<file path="src/rtl/qspi_target_sampled.sv">
// QSPI target sampled on the system clock: decodes a one-byte command, then streams
// write data to an rx valid/ready port or shifts tx bytes out in single or quad mode.
//
// state  | meaning
// IDLE   | CSN high, waiting for the synchronized CSN falling edge
// CMD    | shifting the command byte in on sd[0]
// WR1    | single-line write, one bit per SCK rise
// WRQ    | quad write, one nibble per SCK rise
// DUMMY  | counting dummy SCK rises before read data
// RD1    | single-line read, one bit per SCK fall on sd[1]
// RDQ    | quad read, one nibble per SCK fall
// IGNORE | unknown command, idle until CSN deasserts
module qspi_target_sampled #(
   parameter int SYNC_STAGES  = 2,
   parameter int DUMMY_CYCLES = 8
) (
   input  logic       sys_clk_i,
   input  logic       rst_i,
   input  logic       sck_i,
   input  logic       csn_i,
   input  logic [3:0] sd_i,
   output logic [3:0] sd_o,
   output logic [3:0] sd_oe_o,
   output logic [7:0] rx_data_o,
   output logic       rx_valid_o,
   input  logic       rx_ready_i,
   input  logic [7:0] tx_data_i,
   input  logic       tx_valid_i,
   output logic       tx_ready_o,
   output logic       busy_o,
   output logic       eot_o,
   output logic       overrun_o,
   output logic       underrun_o
);

   localparam int DCW = (DUMMY_CYCLES > 0) ? $clog2(DUMMY_CYCLES + 1) : 1;
   localparam logic [DCW-1:0] DUMMY_INIT = DCW'(DUMMY_CYCLES);
   localparam logic [DCW-1:0] DCNT_ONE   = DCW'(1);

   typedef enum logic [2:0] {IDLE, CMD, WR1, WRQ, DUMMY, RD1, RDQ, IGNORE} state_t;
   state_t state, state_nxt;

   logic [SYNC_STAGES-1:0] sck_sync, csn_sync;
   logic [3:0]             sd_sync [SYNC_STAGES];
   logic                   sck_s, csn_s, sck_q, csn_q;
   logic [3:0]             sd_s;
   logic                   rise, fall, csn_fall, csn_rise;

   logic [2:0]     bit_cnt;
   logic [7:0]     shreg, tx_sh, rx_byte, tx_byte, tx_src;
   logic [DCW-1:0] dcnt;
   logic           rd_quad, wr_done, rd_load, quad_out;

   always_ff @(posedge sys_clk_i or posedge rst_i) begin
      if (rst_i) begin
         sck_sync <= '0;
         csn_sync <= '1;
         sck_q    <= 1'b0;
         csn_q    <= 1'b1;
         for (int i = 0; i < SYNC_STAGES; i++) sd_sync[i] <= 4'h0;
      end else begin
         sck_sync   <= {sck_sync[SYNC_STAGES-2:0], sck_i};
         csn_sync   <= {csn_sync[SYNC_STAGES-2:0], csn_i};
         sd_sync[0] <= sd_i;
         for (int i = 1; i < SYNC_STAGES; i++) sd_sync[i] <= sd_sync[i-1];
         sck_q <= sck_s;
         csn_q <= csn_s;
      end
   end

   assign sck_s    = sck_sync[SYNC_STAGES-1];
   assign csn_s    = csn_sync[SYNC_STAGES-1];
   assign sd_s     = sd_sync[SYNC_STAGES-1];
   assign rise     = sck_s & ~sck_q & ~csn_s;
   assign fall     = ~sck_s & sck_q & ~csn_s;
   assign csn_fall = ~csn_s & csn_q;
   assign csn_rise = csn_s & ~csn_q;

   assign rx_byte  = (state == WRQ) ? {shreg[3:0], sd_s} : {shreg[6:0], sd_s[0]};
   assign wr_done  = rise & (((state == WR1) & (bit_cnt == 3'd7)) | ((state == WRQ) & bit_cnt[0]));
   assign rd_load  = fall & (((state == RD1) & (bit_cnt == 3'd0)) | ((state == RDQ) & ~bit_cnt[0]));
   assign tx_byte  = tx_valid_i ? tx_data_i : 8'hFF;
   assign tx_src   = rd_load ? tx_byte : tx_sh;
   assign quad_out = (state == RDQ);

   assign tx_ready_o = rd_load;
   assign underrun_o = rd_load & ~tx_valid_i;
   assign overrun_o  = wr_done & rx_valid_o & ~rx_ready_i;
   assign eot_o      = csn_rise & (state inside {WR1, WRQ, DUMMY, RD1, RDQ});
   assign busy_o     = ~csn_s;

   always_ff @(posedge sys_clk_i or posedge rst_i) begin
      if (rst_i) state <= IDLE;
      else       state <= state_nxt;
   end

   always_comb begin
      state_nxt = state;
      if (csn_rise) begin
         state_nxt = IDLE;
      end else begin
         case (state)
            IDLE:  if (csn_fall) state_nxt = CMD;
            CMD: begin
               if (rise && bit_cnt == 3'd7) begin
                  case (rx_byte)
                     8'h02:   state_nxt = WR1;
                     8'h32:   state_nxt = WRQ;
                     8'h03:   state_nxt = (DUMMY_CYCLES == 0) ? RD1 : DUMMY;
                     8'h6B:   state_nxt = (DUMMY_CYCLES == 0) ? RDQ : DUMMY;
                     default: state_nxt = IGNORE;
                  endcase
               end
            end
            DUMMY: if (rise && dcnt == DCNT_ONE) state_nxt = rd_quad ? RDQ : RD1;
            default: ;
         endcase
      end
   end

   always_ff @(posedge sys_clk_i or posedge rst_i) begin
      if (rst_i) begin
         bit_cnt    <= 3'd0;
         shreg      <= 8'h00;
         tx_sh      <= 8'h00;
         dcnt       <= '0;
         rd_quad    <= 1'b0;
         sd_o       <= 4'h0;
         sd_oe_o    <= 4'h0;
         rx_data_o  <= 8'h00;
         rx_valid_o <= 1'b0;
      end else begin
         if (csn_fall) bit_cnt <= 3'd0;
         if (rise && (state inside {CMD, WR1, WRQ})) begin
            shreg   <= rx_byte;
            bit_cnt <= bit_cnt + 3'd1;
         end
         if (rise && state == CMD && bit_cnt == 3'd7) begin
            dcnt    <= DUMMY_INIT;
            rd_quad <= (rx_byte == 8'h6B);
         end
         if (rise && state == DUMMY) dcnt <= dcnt - DCNT_ONE;
         // the bit counter wraps at 8, so even counts mark nibble boundaries in RDQ
         if (fall && (state inside {RD1, RDQ})) begin
            bit_cnt <= bit_cnt + 3'd1;
            sd_oe_o <= quad_out ? 4'hF : 4'b0010;
            sd_o    <= quad_out ? tx_src[7:4] : {2'b00, tx_src[7], 1'b0};
            tx_sh   <= quad_out ? {tx_src[3:0], 4'h0} : {tx_src[6:0], 1'b0};
         end
         if (csn_rise) begin
            sd_oe_o <= 4'h0;
            sd_o    <= 4'h0;
         end
         if (wr_done) begin
            if (!rx_valid_o || rx_ready_i) begin
               rx_data_o  <= rx_byte;
               rx_valid_o <= 1'b1;
            end
         end else if (rx_valid_o && rx_ready_i) begin
            rx_valid_o <= 1'b0;
         end
      end
   end

endmodule

</file>
<file path="config.mk">
export PLATFORM = ihp-sg13g2
export DESIGN_NAME = qspi_target_sampled
export DESIGN_NICKNAME = d
export VERILOG_FILES = /design/src/rtl/qspi_target_sampled.sv
export SDC_FILE = /design/constraint.sdc
export NUM_CORES = 1
export LEC_CHECK = 0
export BUFFER_PORTS_ARGS = -buffer_cell sg13g2_buf_2
export CORE_UTILIZATION = 50
export CTS_CLUSTER_SIZE = 5
export DETAILED_ROUTE_END_ITERATION = 6
export PLACE_DENSITY = 0.83
export SLEW_MARGIN = 20
export SYNTH_ARGS = -nofsm -noshare
export SYNTH_HDL_FRONTEND = slang
export SYNTH_SLANG_ARGS = --single-unit
</file>
<file path="constraint.sdc">
create_clock -name sys_clk_i -period 2.1 [get_ports sys_clk_i]
set_input_delay 0.42 -clock sys_clk_i [delete_from_list [all_inputs] [get_ports sys_clk_i]]
set_output_delay 0.42 -clock sys_clk_i [all_outputs]
set_load 0.05 [all_outputs]
</file>
==> results.cfg, run 1 <==
[status]
status = finished, final reports clean

[synth]
synth.area.top_cells = dfrbpq_1, mux2_1, o21ai_1, nor2_1, nand2b_1
yosys_warnings = 1
synth-seq-cells = 54
synth_top_area_cell = dfrbpq_1
synth_compound_area_frac = 0.0887
synth_xor_area_frac = 0.00306
synth_comb_area_leader = simple AND/OR/NAND/NOR gates
yosys.cell_types.count = 31
syn-cell-area_um2 = 4740
synth_cells = 252
syn-num-nets = 270
yosysSeqAreaShare = 0.558
muxShareOfSynthArea = 0.115
synth_top_cell_area_share = 0.558
avgSynthCellArea_um2 = 18.8
synth-simple-area-share = 0.195

[clocking]
hold_buffers = 0
cts_max_path_buffers = 2
cts_resized = 0
clockRootBuffer = buf_4
htree_levels = 3
cts.sinks = 54
postCtsSetupRepairBufs = 0
cts_buffers = 9
cts.clk_slew.worst_paths_ns = 0.05
cts_tree = done
clock_latency_ns = 0.23

[power]
power_density_nw_per_um2 = 553
p_int_mw = 2.19
p_clk_frac = 0.126
swShare = 0.252
vdd_drop_max_uv = 4920
pwr-share-comb = 0.245
switching_power_mw = 0.738
p_leak_nw = 270
seqPwrFrac = 0.629

[layout]
drive_gt1_frac = 0.176
final_cell_mix = dfrbpq_1, buf_2, mux2_1, nor2_1, buf_1
final_area_um2 = 5290
num_antenna_cells = 0
fillers = 484
nNetsFinal = 331
syn_to_final_growth_pct = 11.5
mostFrequentLayoutCell = dfrbpq_1

[global_route]
grt_overflow_total = 0
grt_pass1_vias = 2110
track_usage = 0.0660
antenna_found_initial = 0
grt_first_pass_wirelength_um = 13000
grt_max_degree = 9

[sta]
drv_slew = 0
fin_crit_sh = 0.852
layout_setup_ws_ns = 0.311
fin_tns_setup_ns = 0
drv_fanout = 0
worst_pin_slew_ns = 0.370
fmax_mhz = 559
relSlewSlack = 0.853
setup_violations = 0
hold_viol = 0
fin_worst_skew_ns = 0.00843
fin_crit_ns = 1.79
rsz0062_at_grt = false

[routing]
vias = 2024
wl_metal4_um = 254
metal2_length_um = 4150
routedWlPerCell_um = 25.5
drc = 0
firstDrtPassIters = 4
metal3_length_um = 3590
drtIter0Drc = 114
antenna_left = 0
routed_wl_um = 7990
vias_per_cell = 6.47

[floorplan]
rows = 25
num_tap_cells = 0
die_h_um = 132
pin_count = 40
dieArea_um2 = 17500
core-area_um2 = 9160
die_x_um = 132
initial_core_util = 0.518

[worst_setup_path]
cp-end-kind = primary output
crit_arrival_ns = 1.37
cp.required_ns = 1.68
crit_path_start_kind = flip-flop
path_class = flip-flop to primary output
cp_max_fo = 8

[place]
dp_hpwl_um = 6140
placement.io_buffers = 39
gp_congestion = 0.534
dp_slack_ns = 0.538
placed_area_um2 = 5150

[flow_run]
max_cap_violations = 0

[worst_hold_path]
min_path_type = flip-flop to flip-flop
layout make-up:
class	instances	area (µm²)	area share
inverter	16	88.9	0.0168
multi-input combinational	172	1910	0.360
sequential	54	2650	0.500
clock inverter	2	10.9	0.00206
clock buffer	9	131	0.0247
timing repair buffer	60	508	0.0961
critical path, cell delays in order, from the launching register on:
cell	delay, ns
dfrbpq_1	0.26
nand3b_1	0.22
nor4_2	0.34
nor2b_1	0.17
buf_2	0.15
worst paths after layout:
path,startpoint,endpoint,slack [ns],cells after the start
max,csn_sync[1],underrun_o,0.31,4
min,csn_sync[0],csn_sync[1],0.20,0
max reg2reg,csn_sync[1],tx_sh[7],0.52,6
min reg2reg,csn_sync[0],csn_sync[1],0.20,0
max in group asynchronous,rst_i,bit_cnt[2],1.14,4
min in group asynchronous,rst_i,sd_o[3],0.49,2
cell usage after synthesis:
master and instances:
nor3_2 1, nand3_1 10, nand2_1 17, and2_1 1
o21ai_1 19, a21oi_1 12, buf_8 1, nor2b_1 5
inv_2 1, nor2b_2 1, buf_1 4, dfrbpq_1 54
nor3_1 5, buf_4 1, or3_1 2, nor2_1 20
nand2b_1 15, and3_1 3, a21oi_2 1, a22oi_1 8
mux4_1 1, nand3b_1 7, xnor2_1 1, nand4_1 4
buf_2 4, nor4_1 3, or2_1 3, nor4_2 2
mux2_1 28, inv_1 15, a21o_1 3
through the flow:
| stage | power (mW) | cells | hold WS [ns] | utilization |
|---|---|---|---|---|
| finish | 2.93 | 313 | 0.197 | 0.577 |
| global route | 3.06 | 313 | 0.202 | 0.577 |
| CTS | 2.93 | 313 | 0.197 | 0.577 |
| detailed placement | 2.56 | 302 | 0.184 | 0.562 |
| global placement | 2.53 | 302 | 0.184 | 0.562 |
| floorplan | 2.39 | 252 | 0.184 | - |
registers in the layout (all words and copies together), names as in the netlist, 2 cells and up:
name,count
rx_data_o,8
shreg,7
tx_sh,7
dcnt,4
sd_o,4
sd_s,4
sd_sync,4
bit_cnt,3
state,3
csn_sync,2
sck_sync,2
sd_oe_o,2
logic make-up after synthesis:
family          after synthesis
buf+inv                      26
mux                          29
simple gates                 99
compound gates               43
xor+xnor                      1
flops                        54
per-layer routing:
metal   vias up  global-route usage  part of all wire
Metal1     1038                   -                 -
Metal2      944               0.166              0.52
Metal3       42               0.105              0.45
Metal4        0                   0             0.032
Metal5        -                   0                 0
power by group through the flow:
stage / Combinational, mW / Sequential, mW / Clock (mW)
finish: 0.719 / 1.84 / 0.369
global route: 0.788 / 1.87 / 0.410
floorplan: 0.527 / 1.86 / 0
CTS: 0.714 / 1.84 / 0.380
detailed placement: 0.709 / 1.85 / 0
global placement: 0.681 / 1.85 / 0
Power figures use the tool's default switching activity.
==> run 2: changes to the inputs <==
--- a/config.mk
+++ b/config.mk
@@ -6,10 +6,12 @@
 export NUM_CORES = 1
 export LEC_CHECK = 0
 export BUFFER_PORTS_ARGS = -buffer_cell sg13g2_buf_2
+export CORE_MARGIN = 20
 export CORE_UTILIZATION = 50
 export CTS_CLUSTER_SIZE = 5
 export DETAILED_ROUTE_END_ITERATION = 6
 export PLACE_DENSITY = 0.83
+export SETUP_SLACK_MARGIN = 0.4
 export SLEW_MARGIN = 20
 export SYNTH_ARGS = -nofsm -noshare
 export SYNTH_HDL_FRONTEND = slang
==> constraint.sdc (replaced) <==
create_clock -name sys_clk_i -period 2.1 [get_ports sys_clk_i]
set_input_delay 0.105 -clock sys_clk_i [delete_from_list [all_inputs] [get_ports sys_clk_i]]
set_output_delay 0.105 -clock sys_clk_i [all_outputs]
set_load 0.05 [all_outputs]
==> results.cfg, run 2 (same netlist as run 1, synthesis figures left out) <==
[worst_setup_path]
r2r_cells = 6
cp_max_fo = 8
crit_chain = nand3b_1 -> nor4_2 -> buf_1 -> nor2b_1 -> buf_2
crit_path_start_kind = flip-flop
path_class = flip-flop to primary output
cp.required_ns = 2.00
r2r_slack_ns = 0.66
rr_startpoint = state[2]
max_stage_delay_ns = 0.26
reg2reg_to = rx_data_o[6]
cpMaxStageDelayCell = dfrbpq_1
cp-end-kind = primary output
crit_arrival_ns = 1.46

[place]
dp_hpwl_um = 6060
dp_slack_ns = 0.574
gp_congestion = 0.552
placement.io_buffers = 39

[sta]
relSlewSlack = 0.870
rsz0062_at_grt = false
fin_tns_setup_ns = 0
drv_slew = 0
setup_violations = 0
fmax_mhz = 639
worst_pin_slew_ns = 0.326
fin_crit_ns = 1.57
fin_crit_sh = 0.745
fin_worst_skew_ns = 0.00556
layout_setup_ws_ns = 0.535
hold_viol = 0
whs_ns = 0.0996
drv_fanout = 0

[worst_hold_path]
min_from = rx_ready_i
whs_path_depth = 3
holdPathEnd = rx_valid_o
min_path_type = input pin to flip-flop

[clocking]
cts_tree = done
cts.clk_slew.worst_paths_ns = 0.05
cts.sinks = 54
clockRootBuffer = buf_4
htree_levels = 3
cts_buffers = 9
clock_latency_ns = 0.23
cts_max_path_buffers = 2

[floorplan]
pin_count = 40
die_h_um = 137
core-area_um2 = 9160
rows = 25
initial_core_util = 0.518
dieArea_um2 = 18900
num_tap_cells = 0
die_x_um = 137

[power]
power_density_nw_per_um2 = 542
p_leak_nw = 265
vdd_drop_max_uv = 4420
finalPower_mw = 2.92

[routing]
antenna_left = 0
drc = 0
routed_wl_um = 7620
firstDrtPassIters = 4
drtIter0Drc = 71
routedWlPerCell_um = 23.7
vias_per_cell = 6.21
vias = 1995

[global_route]
grt_first_pass_wirelength_um = 12300
track_usage = 0.0564
grt_pass1_vias = 2081
antenna_found_initial = 0
grt_max_degree = 9
grt_overflow_total = 0

[layout]
final_cell_mix = dfrbpq_1, buf_2, mux2_1, buf_1, nor2_1
syn_to_final_growth_pct = 13.8
mostFrequentLayoutCell = dfrbpq_1
nNetsFinal = 339
num_antenna_cells = 0
reg_top3 = rx_data_o x8, shreg x7, tx_sh x7
top_register = rx_data_o
drive_gt1_frac = 0.168
largest_reg_flops = 8

[flow_run]
max_cap_violations = 0

[status]
status = finished, final reports clean
-- run 2: cell types whose count changed in the layout (fill, tap and decap cells not counted), sizes merged --
cell         delta
buf             +2
dlygate4sd3     +6
-- run 2: repair_timing --
action,CTS,global route
hold buffers,6,0
gates resized for setup,0,0
setup endpoints to repair,0,2
setup buffers,0,3
endpoints found under the hold margin,6,0
-- run 2: final cells by class --
cell class,count,area (µm²)
clock buffers,9,131
clock inverters,2,10.9
fillers,475,3760
inverters,16,88.9
multi-input cells,172,1910
flip-flops and latches,54,2650
repair buffers,68,619
-- run 2: per-stage QoR --
stage               cell area (µm²)  instances  utilization
finish                         5400        321        0.589
global route                   5400        321        0.589
CTS                            5380        318        0.587
detailed placement             5140        301        0.561
global placement               5140        301        0.561
floorplan                      4740        252            -
-- run 2: worst max-delay path by stage --
stage | slack [ns] | cells after the start | end | start
floorplan | 0.57 | 4 | underrun_o | csn_sync[1]
global placement | 0.63 | 6 | tx_sh[6] | csn_sync[1]
detailed placement | 0.57 | 6 | tx_sh[6] | csn_sync[1]
CTS | 0.41 | 5 | underrun_o | csn_sync[1]
global route | 0.41 | 5 | underrun_o | csn_sync[1]
finish | 0.53 | 5 | underrun_o | csn_sync[1]
-- run 2: critical path, delay by kind of cell (launching register included) --
| kind | cells | cell delay [ns] |
|---|---|---|
| AND/OR/NAND/NOR | 3 | 0.60 |
| buffers and inverters | 2 | 0.38 |
| flip-flops | 1 | 0.26 |
-- run 2: layer usage --
metal | routed length, µm | up-vias | track usage | share of wire
Metal4 | 101 | 0 | 0 | 0.013
Metal5 | 0 | - | 0 | 0
Metal3 | 3840 | 32 | 0.101 | 0.50
Metal1 | - | 1056 | - | -
Metal2 | 3680 | 907 | 0.128 | 0.48
-- run 2: report_power, final --
part	internal (mW)	switching [mW]	total, mW
logic	0.334	0.386	0.719
clock network	0.161	0.204	0.365
registers	1.70	0.139	1.84
==> run 3: changes to the inputs <==
--- a/config.mk
+++ b/config.mk
@@ -5,12 +5,13 @@
 export SDC_FILE = /design/constraint.sdc
 export NUM_CORES = 1
 export LEC_CHECK = 0
+export ABC_AREA = 1
 export BUFFER_PORTS_ARGS = -buffer_cell sg13g2_buf_2
 export CORE_MARGIN = 20
 export CORE_UTILIZATION = 50
 export CTS_CLUSTER_SIZE = 5
 export DETAILED_ROUTE_END_ITERATION = 6
-export PLACE_DENSITY = 0.83
+export PLACE_DENSITY = 0.86
 export SETUP_SLACK_MARGIN = 0.4
 export SLEW_MARGIN = 20
 export SYNTH_ARGS = -nofsm -noshare
==> constraint.sdc (replaced) <==
create_clock -name sys_clk_i -period 1.3 [get_ports sys_clk_i]
set_input_delay 0.065 -clock sys_clk_i [delete_from_list [all_inputs] [get_ports sys_clk_i]]
set_output_delay 0.065 -clock sys_clk_i [all_outputs]
set_load 0.05 [all_outputs]
==> results.cfg, run 3 <==
[status]
status = finished, final reports clean

[routing]
routed_wl_um = 10900
vias_per_cell = 6.09
firstDrtPassIters = 4
antenna_left = 0
routedWlPerCell_um = 25.0
drtIter0Drc = 304
vias = 2654
drc = 0

[worst_setup_path]
cpMaxStageDelayCell = dfrbpq_2
cp.required_ns = 1.42
cp_max_fo = 6
crit_arrival_ns = 1.40
crit_chain = nand2_2 -> nor2b_2 -> buf_1 -> nand2_1 -> nand2_2 -> nand2_1 -> nor2_2 -> nand2_2 -> nand3_1 -> nand2_1 -> nand2_2 -> nand2_2
max_stage_delay_ns = 0.23
crit_buf_inv = 1
cp_common_cell = nand2_2
path_class = flip-flop to flip-flop
cp-end-kind = flip-flop
r2r_slack_ns = 0.02
crit_path_start_kind = flip-flop
crit_family = simple AND/OR/NAND/NOR gates

[floorplan]
initial_core_util = 0.537
num_tap_cells = 0
dieArea_um2 = 18800
die_x_um = 137
core-area_um2 = 8750
pin_count = 40
rows = 24
die_h_um = 137

[clocking]
cts_tree = done
clock_latency_ns = 0.23
htree_levels = 3
cts_buffers = 9
clockRootBuffer = buf_4
cts.clk_slew.worst_paths_ns = 0.05
cts_max_path_buffers = 2
cts.sinks = 54

[sta]
setup_violations = 0
fin_tns_setup_ns = 0
drv_fanout = 0
relSlewSlack = 0.911
rsz0062_at_grt = true
fin_crit_sh = 0.988
worst_pin_slew_ns = 0.224
whs_ns = 0.0602
fin_worst_skew_ns = 0.00783
drv_slew = 0
fmax_mhz = 779
fin_crit_ns = 1.28
hold_viol = 0

[place]
gp_congestion = 0.489
placement.io_buffers = 39
dp_hpwl_um = 6320

[synth]
syn-cell-area_um2 = 4700
syn-num-nets = 321
synth_flop_cell = dfrbpq_1
synth_common_cells = nand2_1, dfrbpq_1, inv_1, o21ai_1, nor2_1
yosys_warnings = 1
synth-seq-cells = 54
synth_top_area_cell = dfrbpq_1
yosysSeqAreaShare = 0.563
synth_cells = 303
yosysMostFrequentCell = nand2_1
yosys.cell_types.count = 27
synth.area.top_cells = dfrbpq_1, nand2_1, o21ai_1, inv_1, nor2_1
avgSynthCellArea_um2 = 15.5
synth_top_cell_area_share = 0.563

[power]
swShare = 0.305
seqPwrFrac = 0.547
pwr-share-comb = 0.337
p_clk_frac = 0.116
power_density_nw_per_um2 = 880
finalPower_mw = 5.60
p_leak_nw = 207
vdd_drop_max_uv = 7500
p_int_mw = 3.89
switching_power_mw = 1.71

[layout]
fillers = 352
reg_top3 = rx_data_o x8, shreg x7, tx_sh x7
top_register = rx_data_o
num_antenna_cells = 0
syn_to_final_growth_pct = 35.4
drive_gt1_frac = 0.353
fin_util = 0.727
final_cell_mix = nand2_1, buf_1, dfrbpq_1, buf_2, o21ai_1
largest_reg_flops = 8
mostFrequentLayoutCell = nand2_1
nNetsFinal = 449

[worst_hold_path]
min_path_type = input pin to async pin

[global_route]
grt_overflow_total = 0
grt_max_degree = 9
antenna_found_initial = 0
track_usage = 0.0678
grt_first_pass_wirelength_um = 14600
grt_pass1_vias = 2319

[flow_run]
max_cap_violations = 0
## run 3: cell types whose count changed in the layout (fill, tap and decap cells not counted), sizes merged, moves of 11 or more
cell,previous run,this run
buf,71,131
inv,18,40
mux2,28,0
nand2,17,81
nor2,20,31
o21ai,19,34
## run 3: worst paths after layout
path	start	endpoint	cells after the start
max reg2reg	state[1]	state[2]	12
max in group asynchronous	rst_i	sd_o[3]	4
min in group sys_clk_i	rx_ready_i	rx_valid_o	3
max	state[1]	state[2]	12
min reg2reg	sd_sync[6]	sd_s[2]	0
min	rst_i	sd_sync[4]	2
## run 3: area by class of cell
type	count	area (µm²)	area share
Sequential cell	54	2650	0.417
Clock buffer	14	167	0.0262
Inverter	38	240	0.0376
Clock inverter	2	10.9	0.00171
Timing Repair Buffer	123	1340	0.211
Multi-Input combinational cell	205	1950	0.306
## run 3: metal layers
metal	routed length [µm]	track usage	up-vias	share of wire
Metal3	3940	0.0943	178	0.36
Metal4	1240	0	4	0.11
Metal5	71	0	-	0.0065
Metal2	5660	0.189	1199	0.52
Metal1	-	-	1273	-
## run 3: through the flow
step                setup slack [ns]  instances  instance area, µm²
floorplan                      0.201        303                4830
global placement               0.106        357                5260
detailed placement            0.0310        357                5260
CTS                            0.139        423                6090
global route                 -0.0713        436                6370
finish                        0.0159        436                6370
## run 3: power groups by stage
stage	combinational [mW]	clock, mW	sequential [mW]
after floorplan	0.852	0	3.19
after global placement	1.29	0	3.05
after detailed placement	1.33	0	3.07
after CTS	1.59	0.669	3.03
after global routing	2.03	0.715	3.09
final	1.89	0.652	3.06
## run 3: timing repair
item / in CTS / in global routing
resized for setup: 45 / 25
pin swaps: 24 / 15
hold buffers: 6 / 0
endpoints found under the hold margin: 6 / 0
endpoints found under the setup margin: 44 / 44
setup buffers: 44 / 13
## run 3: kinds of logic (layout without fill, tap and decap cells)
| family | count (synthesis) | after routing | share of synthesized area |
|---|---|---|---|
| simple gates | 154 | 154 | 0.272 |
| flops | 54 | 54 | 0.563 |
| compound gates | 50 | 50 | 0.0999 |
| buf+inv | 44 | 177 | 0.0625 |
| xor+xnor | 1 | 1 | 0.00309 |
